## src/rtl/mux_nx1_arb_pkg.sv

```systemverilog
// Shared constants and helpers for the N-to-1 arbitrated output mux.
package mux_nx1_arb_pkg;

  localparam logic MODE_FIXED = 1'b0;
  localparam logic MODE_RR    = 1'b1;

  // Ceiling log2 for sizing channel indices; callers guarantee value >= 2.
  function automatic int clog2(input int value);
    int result;
    result = 0;
    for (int i = 0; i < 32; i++) begin
      if ((32'd1 << i) < value) result = i + 1;
      else result = result;
    end
    return result;
  endfunction

endpackage

```

## src/rtl/mux_nx1_arb_grant_rr.sv

```systemverilog
// Combinational arbiter: fixed priority from channel 0, or round-robin starting at ptr.
module mux_nx1_arb_grant_rr
  import mux_nx1_arb_pkg::*;
#(
  parameter int N     = 4,
  parameter int SEL_W = 2
) (
  input  logic [N-1:0]     req,
  input  logic [SEL_W-1:0] ptr,
  input  logic             rr_mode,
  output logic [N-1:0]     grant,
  output logic [SEL_W-1:0] winner,
  output logic             any
);

  logic [N-1:0]     grant_s;
  logic [SEL_W-1:0] winner_s;
  logic             found_s;

  // Scan channels in priority order and keep the first requester found.
  always_comb begin
    int pos;
    int idx;
    grant_s  = '0;
    winner_s = '0;
    found_s  = 1'b0;
    for (int k = 0; k < N; k++) begin
      pos = (rr_mode == MODE_RR) ? int'(ptr) + k : k;
      idx = (pos >= N) ? pos - N : pos;
      if (!found_s && req[idx]) begin
        grant_s[idx] = 1'b1;
        winner_s     = SEL_W'(idx);
        found_s      = 1'b1;
      end else begin
        found_s = found_s;
      end
    end
  end

  assign grant  = grant_s;
  assign winner = winner_s;
  assign any    = found_s;

endmodule

```

## src/rtl/mux_nx1_arb.sv

```systemverilog
// N-channel registered multiplexer with valid/ready handshakes and a run-time
// selectable fixed-priority / round-robin arbiter feeding a one-entry output register.
module mux_nx1_arb
  import mux_nx1_arb_pkg::*;
#(
  parameter  int WIDTH = 8,
  parameter  int N     = 4,
  localparam int SEL_W = clog2(N)
) (
  input  logic               clock,
  input  logic               reset_b,
  input  logic               rr_mode,
  input  logic [N-1:0]       in_valid,
  input  logic [N*WIDTH-1:0] in_data,
  output logic [N-1:0]       in_ready,
  output logic               out_valid,
  output logic [WIDTH-1:0]   out_data,
  output logic [SEL_W-1:0]   out_chan,
  input  logic               out_ready
);

  logic [N-1:0]     grant_s;
  logic [SEL_W-1:0] win_s;
  logic             any_s;
  logic             load_en_s;
  logic [SEL_W-1:0] next_ptr_s;
  logic [WIDTH-1:0] win_data_s;

  logic [SEL_W-1:0] ptr_r;
  logic             out_valid_r;
  logic [WIDTH-1:0] out_data_r;
  logic [SEL_W-1:0] out_chan_r;

  mux_nx1_arb_grant_rr #(
    .N     (N),
    .SEL_W (SEL_W)
  ) u_grant (
    .req     (in_valid),
    .ptr     (ptr_r),
    .rr_mode (rr_mode),
    .grant   (grant_s),
    .winner  (win_s),
    .any     (any_s)
  );

  // The register accepts a new word when empty or being drained this cycle.
  assign load_en_s  = !out_valid_r || out_ready;
  assign in_ready   = grant_s & {N{load_en_s & reset_b}};
  assign win_data_s = in_data[int'(win_s)*WIDTH +: WIDTH];
  assign next_ptr_s = (win_s == SEL_W'(N-1)) ? {SEL_W{1'b0}} : win_s + SEL_W'(1);

  // Output register and round-robin pointer; a stalled output freezes everything.
  always_ff @(posedge clock or negedge reset_b) begin
    if (!reset_b) begin
      ptr_r       <= '0;
      out_valid_r <= 1'b0;
      out_data_r  <= '0;
      out_chan_r  <= '0;
    end else if (load_en_s) begin
      if (any_s) begin
        out_valid_r <= 1'b1;
        out_data_r  <= win_data_s;
        out_chan_r  <= win_s;
        if (rr_mode == MODE_RR) ptr_r <= next_ptr_s;
        else ptr_r <= ptr_r;
      end else begin
        out_valid_r <= 1'b0;
      end
    end else begin
      out_valid_r <= out_valid_r;
    end
  end

  assign out_valid = out_valid_r;
  assign out_data  = out_data_r;
  assign out_chan  = out_chan_r;

endmodule

```

## config.mk

```make
export PLATFORM = asap7
export DESIGN_NAME = mux_nx1_arb
export DESIGN_NICKNAME = d
export VERILOG_FILES = /design/src/rtl/mux_nx1_arb_pkg.sv /design/src/rtl/mux_nx1_arb_grant_rr.sv /design/src/rtl/mux_nx1_arb.sv
export SDC_FILE = /design/constraint.sdc
export NUM_CORES = 1
export LEC_CHECK = 0
export BUFFER_PORTS_ARGS = -buffer_cell BUFx2_ASAP7_75t_R
export CAP_MARGIN = 20
export CORE_UTILIZATION = 50
export CORNER = TC
export DETAILED_ROUTE_END_ITERATION = 10
export PLACE_DENSITY_LB_ADDON = 0.05
export SLEW_MARGIN = 10
export SYNTH_ARGS = -nofsm -noshare
export SYNTH_HDL_FRONTEND = slang
export SYNTH_SLANG_ARGS = --single-unit
```

## constraint.sdc

```tcl
# times in ps, capacitances in fF
create_clock -name clock -period 486 [get_ports clock]
set_clock_uncertainty 20 [all_clocks]
set_input_delay 24.3 -clock clock [delete_from_list [all_inputs] [get_ports clock]]
set_output_delay 24.3 -clock clock [all_outputs]
set_load 0.5 [all_outputs]
```

==> results by group, run 1 <==
Clock network
  • Root Buffer Master: BUFx2
  • CTS Buf Count: 3
  • H-tree levels: 1
  • Clock sinks: 13
  • Maximum clock path buffer count: 2
  • Setup Fix Bufs, Post-CTS: 0
  • Worst-Skew Late Latency: 42 ps
  • CTS tree: done
  • Clock transition at the registers of the reported paths: roughly 25 ps

Setup path
  • R2R Path End: out_data[7]$_DFFE_PN0P_
  • Worst R2R Start: ptr_r[1]$_DFFE_PN0P_
  • Worst setup EP type: output port
  • CP required: around 440 ps
  • Crit path buf inv count: 3
  • CP max stage delay: around 76 ps
  • Critical Path, Cell by Cell: BUFx3, AND2x2, AO21x2, AOI221x1, AND3x1, OAI22x1, OR3x1, INVx1, BUFx2
  • Worst Path Max Fanout: 12
  • WS Path Type: reg -> out
  • R2R depth: 7
  • Crit start category: register
  • Arrival @ worst endpoint: about 430 ps
  • Slowest CP cell: AND3x1
  • Worst reg-to-reg setup slack: roughly 34 ps
  • CP delay by family, top: simple AND/OR/NAND/NOR gates

Place
  • Post-Place Setup Slack: 40.42 ps
  • Detail Placement HPWL: 391.1 um
  • IO buf count: 54
  • Routability cong.: between 0.5 and 0.6

Synthesis
  • Synthesis Warnings: 1
  • Top cells by count, synth: INVx1, AND2x2, AO21x1
  • Syn Inst Count: approximately 170
  • Top cells by area, synth: DFFASRHQNx1, OA221x2, AND2x2
  • Top cell type's share of synthesized area: 0.2346
  • Yosys top cell by area: DFFASRHQNx1
  • Syn Area/Cell: about 0.13 um2
  • Distinct cells, synth: 34
  • Syn Std Cell Area: 21.01 um2
  • Post-synthesis sequential area ratio: 0.2346
  • Synth Register Bits: 13
  • Most common cell in the synthesized netlist: INVx1
  • Post-synth ARST share: 1.000
  • Primary FF master, synth: DFFASRHQNx1

Global route
  • Total congestion overflow: 0
  • M3 Track Usage GR: 0.1736
  • First-pass GRT wire length: about 800 um
  • Largest net degree at the start of global routing: 22
  • Vias in the first global route: ~1.8k
  • M4 global-route usage: 0.03752
  • Busiest layer in global routing: M2
  • GRT Util Overall: 0.09211
  • GR Util M2: 0.2108

Timing
  • Setup TNS Final: 0 ps
  • Minimum clock period: approximately 470 ps
  • Worst hold margin: 2.715 ps
  • Peak Freq: between 2000 and 2500 MHz
  • Slew headroom: 0.6495
  • RSZ-0062 raised after global routing: no
  • Endpoints failing setup: 0
  • Max-slew violations: 0
  • Fin. Hold Viols: 0
  • Final Cycle Share: 0.9688
  • Final worst slack: roughly 15 ps
  • Least-Margin Pin Slew: roughly 110 ps

Cells and area
  • Share of cells above drive strength 1: 0.4979
  • Synth-to-layout area growth: 27.27%
  • Final #Nets: 278
  • Ant diodes: 0

Floorplanning
  • # IOs: between 50 and 60
  • # rows: 23
  • Die Width: approximately 8.5 um
  • Die area: between 70 and 80 um2
  • Initial core utilization: 0.5265
  • Die height: between 8 and 9 um
  • Core ar.: about 40 um2

Outcome
  • Outcome: finished clean

Pwr
  • Pwr dens: roughly 9200 nW/um2
  • Leakage: between 15 and 20 nW
  • Peak VDD IR: roughly 0.0026 V

Hold path
  • Hold wc startpoint: in_data[17]
  • Worst hold path cell count: 3
  • Worst Hold End: out_data[1]$_DFFE_PN0P_
  • Worst hold path type: in -> reg

Route
  • Via Count: about 2k
  • Drt wl/cell: 1.866 um
  • Final antenna-violating net count: 0
  • Via density: between 6 and 7
  • Detailed Route WL: roughly 530 um
  • DR DRC count: 0
  • Initial DRC Count: 54
  • Router iterations before antenna repair: 3

Flow run
  • Max-cap violations: 0
==> logic make-up after synthesis <==
logic type / synth area share
AO/OA/AOI/OAI: 0.4067
AND/OR/NAND/NOR: 0.2235
buffers and inverters: 0.1173
flip-flops: 0.2346
XOR/XNOR: 0.01596
other: 0.002082
==> metrics by stage <==
step / utilization / area [um2] / total power, mW / std cells
2_1_floorplan: - / 21.53 / 0.2064 / 179
3_3_place_gp: 0.6408 / 25.57 / 0.2195 / 268
3_5_place_dp: 0.6408 / 25.57 / 0.2217 / 268
4_1_cts: 0.6701 / 26.74 / 0.2446 / 283
5_1_grt: 0.6701 / 26.74 / 0.2540 / 283
6_report: 0.6701 / 26.74 / 0.2448 / 283
==> repair_timing <==
item	4_1_cts	5_1_grt
hold endpoints to repair	20	0
setup endpoints to repair	2	0
hold buffers	10	0
gates resized for setup	0	0
==> state kept, by name, summed over array words and instances (netlist names) <==
| register | flops |
|---|---|
| out_chan | 2 |
| ptr_r | 2 |
| out_valid | 1 |
| out_data | 8 |
==> placed cells by master, fill, tap and decap left out, types with 2 or more instances in the layout <==
cell type	netlist	routed
AND4x1	3	3
OA221x2	8	8
OR2x2	2	2
BUFx2	5	68
OR3x1	3	3
AND2x2	17	17
AO32x1	12	12
AOI211x1	3	3
NOR2x1	3	3
NAND2x1	4	4
AO21x1	15	15
OR4x1	3	3
AOI21x1	3	3
DFFASRHQNx1	13	13
BUFx3	2	2
AND3x1	13	13
OA21x2	7	7
INVx1	22	22
TIEHIx1	1	13
AO221x2	6	6
OAI21x1	4	4
OAI22x1	1	2
==> area by class of cell <==
cell class	instances	area (um2)
multi-input combinational	118	13.72
fill	237	13.17
sequential	13	4.928
timing repair buffer	66	4.841
tap	46	1.341
inverter	23	1.050
tie	13	0.5686
clock buffer	4	0.2916
==> worst max-delay path by stage <==
stage | start | end | slack [ps] | cells after the start
finish | ptr_r[0]$_DFFE_PN0P_ | in_ready[1] | 15 | 9
floorplan | ptr_r[0]$_DFFE_PN0P_ | out_data[2]$_DFFE_PN0P_ | 112 | 9
global route | ptr_r[1]$_DFFE_PN0P_ | in_ready[1] | 0.3 | 8
CTS | ptr_r[1]$_DFFE_PN0P_ | in_ready[1] | 18 | 8
global placement | ptr_r[1]$_DFFE_PN0P_ | out_data[7]$_DFFE_PN0P_ | 50 | 7
detailed placement | ptr_r[1]$_DFFE_PN0P_ | out_data[7]$_DFFE_PN0P_ | 40 | 7
==> power by group <==
| part | internal (mW) | switching, mW | total, mW |
|---|---|---|---|
| clock network | 0.00836 | 0.0108 | 0.0191 |
| logic | 0.0804 | 0.0867 | 0.167 |
| registers | 0.0505 | 0.00802 | 0.0585 |
| total | 0.139 | 0.105 | 0.245 |
==> per-layer routing <==
metal  vias to the layer above  part of all wire  routed length [um]
M1                         746                 -                   -
M2                        1023              0.36                 192
M3                         147              0.45                 235
M4                          28              0.13                  71
M5                           0             0.053                  28
M6                           0                 0                   0
M7                           -                 0                   0
==> worst reg2reg max path, stage delays in order, from the launching register on <==
cell and delay [ps]:
DFFASRHQNx1 90, INVx1 36, AND2x2 29, AOI221x1 25
OA211x2 77, AO211x2 58, NOR2x1 50, AO221x2 51
Power figures use the tool's default switching activity.
==> inputs of run 2 (changes only) <==
--- a/config.mk
+++ b/config.mk
@@ -5,12 +5,14 @@
 export SDC_FILE = /design/constraint.sdc
 export NUM_CORES = 1
 export LEC_CHECK = 0
-export BUFFER_PORTS_ARGS = -buffer_cell BUFx2_ASAP7_75t_R
 export CAP_MARGIN = 20
-export CORE_UTILIZATION = 50
+export CELL_PAD_IN_SITES_DETAIL_PLACEMENT = 0
+export CELL_PAD_IN_SITES_GLOBAL_PLACEMENT = 1
+export CORE_UTILIZATION = 48
 export CORNER = TC
 export DETAILED_ROUTE_END_ITERATION = 10
-export PLACE_DENSITY_LB_ADDON = 0.05
+export DONT_BUFFER_PORTS = 1
+export PLACE_DENSITY = 0.83
 export SLEW_MARGIN = 10
 export SYNTH_ARGS = -nofsm -noshare
 export SYNTH_HDL_FRONTEND = slang
==> run 2 against run 1 <==
- sequential power about the same
- sequential share of layout area up 1.8 points
- critical path type unchanged
- critical endpoint unchanged
- setup slack better by 7.6 ps
- largest cell class unchanged
- core utilization down 10 points
- highest routed layer unchanged
- flip-flop and latch count unchanged
==> results by group, run 2 (synthesis gave the netlist of run 1 again) <==
Timing
  • Minimum clock period: 463.3 ps
  • Endpoints failing setup: 0
  • RSZ-0062 raised after global routing: no
  • Least-Margin Pin Slew: between 90 and 100 ps
  • Final Cycle Share: 0.9533
  • Setup TNS Final: 0 ps
  • Max-slew violations: 0
  • Final worst slack: ~23 ps
  • Peak Freq: about 2200 MHz
  • Slew headroom: 0.6883
  • Worst hold margin: between 2 and 3 ps
  • Fin. Hold Viols: 0

Route
  • DR DRC count: 0
  • Via density: approximately 7.1
  • Router iterations before antenna repair: 3
  • Drt wl/cell: around 1.9 um
  • Initial DRC Count: 41
  • Via Count: approximately 1.8k
  • Detailed Route WL: just under 500 um
  • Final antenna-violating net count: 0

Global route
  • Total congestion overflow: 0
  • First-pass GRT wire length: 781 um
  • GRT Util Overall: 0.08019
  • Vias in the first global route: about 1.7k
  • Largest net degree at the start of global routing: 19

Clock network
  • H-tree levels: 1
  • Root Buffer Master: BUFx2
  • Setup Fix Bufs, Post-CTS: 0
  • Clock transition at the registers of the reported paths: around 23 ps
  • Maximum clock path buffer count: 2
  • CTS tree: done
  • Worst-Skew Late Latency: ~40 ps
  • Clock sinks: 13
  • CTS Buf Count: 3
  • Post_cts resized: 0

Floorplanning
  • Die Width: between 8 and 9 um
  • Die area: 74.22 um2
  • # IOs: 55
  • Die height: between 8 and 9 um
  • Initial core utilization: 0.4922
  • Core ar.: 42.69 um2
  • # rows: 24

Place
  • Post-Place Setup Slack: between 50 and 60 ps
  • IO buf count: 0
  • Routability cong.: 0.5048
  • Area after DPL: 22.05 um2
  • Placed cells: 220
  • Detail Placement HPWL: around 380 um

Pwr
  • Pwr dens: 9950 nW/um2
  • Total Power: 0.2418 mW
  • Peak VDD IR: 0.002067 V
  • Leakage: ~16 nW

Setup path
  • R2R depth: 9
  • Critical Path, Cell by Cell: INVx1, AND2x2, AOI221x1, OA211x2, AO211x2, BUFx3, OR3x1, INVx1
  • Worst reg-to-reg setup slack: about 37 ps
  • Arrival @ worst endpoint: around 420 ps
  • Slowest CP cell: DFFASRHQNx1
  • Crit path buf inv count: 3
  • Worst setup EP type: output port
  • Crit start category: register
  • CP delay by family, top: compound AO/OA/AOI/OAI gates
  • WS Path Type: reg -> out
  • CP max stage delay: a little over 90 ps
  • Worst Path Max Fanout: 13
  • Crit path depth: 8
  • CP required: ~440 ps
  • Most used cell, CP: INVx1

Cells and area
  • Synth-to-layout area growth: 15.68%
  • Most frequent cells in the layout: BUFx2, INVx1, AND2x2
  • FILL cells: ~250
  • Most common cell after layout, fill and taps aside: BUFx2
  • Max reg flops: 8
  • Design Area, Final: roughly 24 um2
  • Final Util: 0.5693
  • Share of cells above drive strength 1: 0.4187
  • Final #Nets: 244
  • Ant diodes: 0
  • Post-Layout Cell Count: about 250

Outcome
  • Outcome: finished clean

Hold path
  • Worst hold path cell count: 2
  • Worst hold path type: in -> reg

Flow run
  • Max-cap violations: 0
## run 2: cell count changes in the layout (fill, tap and decap cells not counted)
cell / previous run / this run
OAI22x1: 2 / 1
BUFx2: 68 / 31
BUFx3: 2 / 6
## run 2: layout make-up
cell class | instances | area (um2) | area share
flip-flops and latches | 13 | 4.928 | 0.2028
clock buffers | 4 | 0.2916 | 0.01200
repair buffers | 33 | 2.493 | 0.1026
well taps | 48 | 1.400 | 0.05759
inverters | 23 | 1.050 | 0.04319
multi-input cells | 117 | 13.57 | 0.5585
tie cells | 13 | 0.5686 | 0.02340
## run 2: timing repair
action / 4_1_cts / 5_1_grt
endpoints found under the hold margin: 25 / 1
endpoints found under the setup margin: 0 / 0
hold buffers: 26 / 1
## run 2: power by group
part | internal, mW | total (mW) | leakage (nW) | switching (mW)
logic | 0.0817 | 0.165 | 13.5 | 0.0828
registers | 0.0506 | 0.0587 | 2.33 | 0.00818
clock network | 0.00836 | 0.0186 | 0.273 | 0.0102
total | 0.141 | 0.242 | 16.1 | 0.101
## run 2: worst paths after layout
check                                             start                 endpoint
worst min-delay path                        in_valid[3]    out_valid$_DFFE_PN0P_
min in group asynchronous                       reset_b  out_data[2]$_DFFE_PN0P_
worst max register to register     ptr_r[1]$_DFFE_PN0P_  out_data[0]$_DFFE_PN0P_
max in group asynchronous                       reset_b     ptr_r[0]$_DFFE_PN0P_
worst max-delay path               ptr_r[1]$_DFFE_PN0P_              in_ready[1]
worst min register to register  out_chan[1]$_DFFE_PN0P_  out_chan[1]$_DFFE_PN0P_
## run 2: worst register-to-register path, stage by stage (launching register included)
cell,delay (ps)
DFFASRHQNx1,91
INVx1,37
AND2x2,29
AOI221x1,24
OA211x2,74
OAI22x1,48
BUFx3,42
AO21x1,24
AO221x2,27
BUFx2,18
## run 2: per-layer routing
layer,share of wire,wire length [um],global-route usage
M7,0,0,0
M6,0,0,0
M5,0.072,35,0.04080
M4,0.12,58,0.01865
M3,0.47,231,0.1608
M2,0.33,163,0.1698
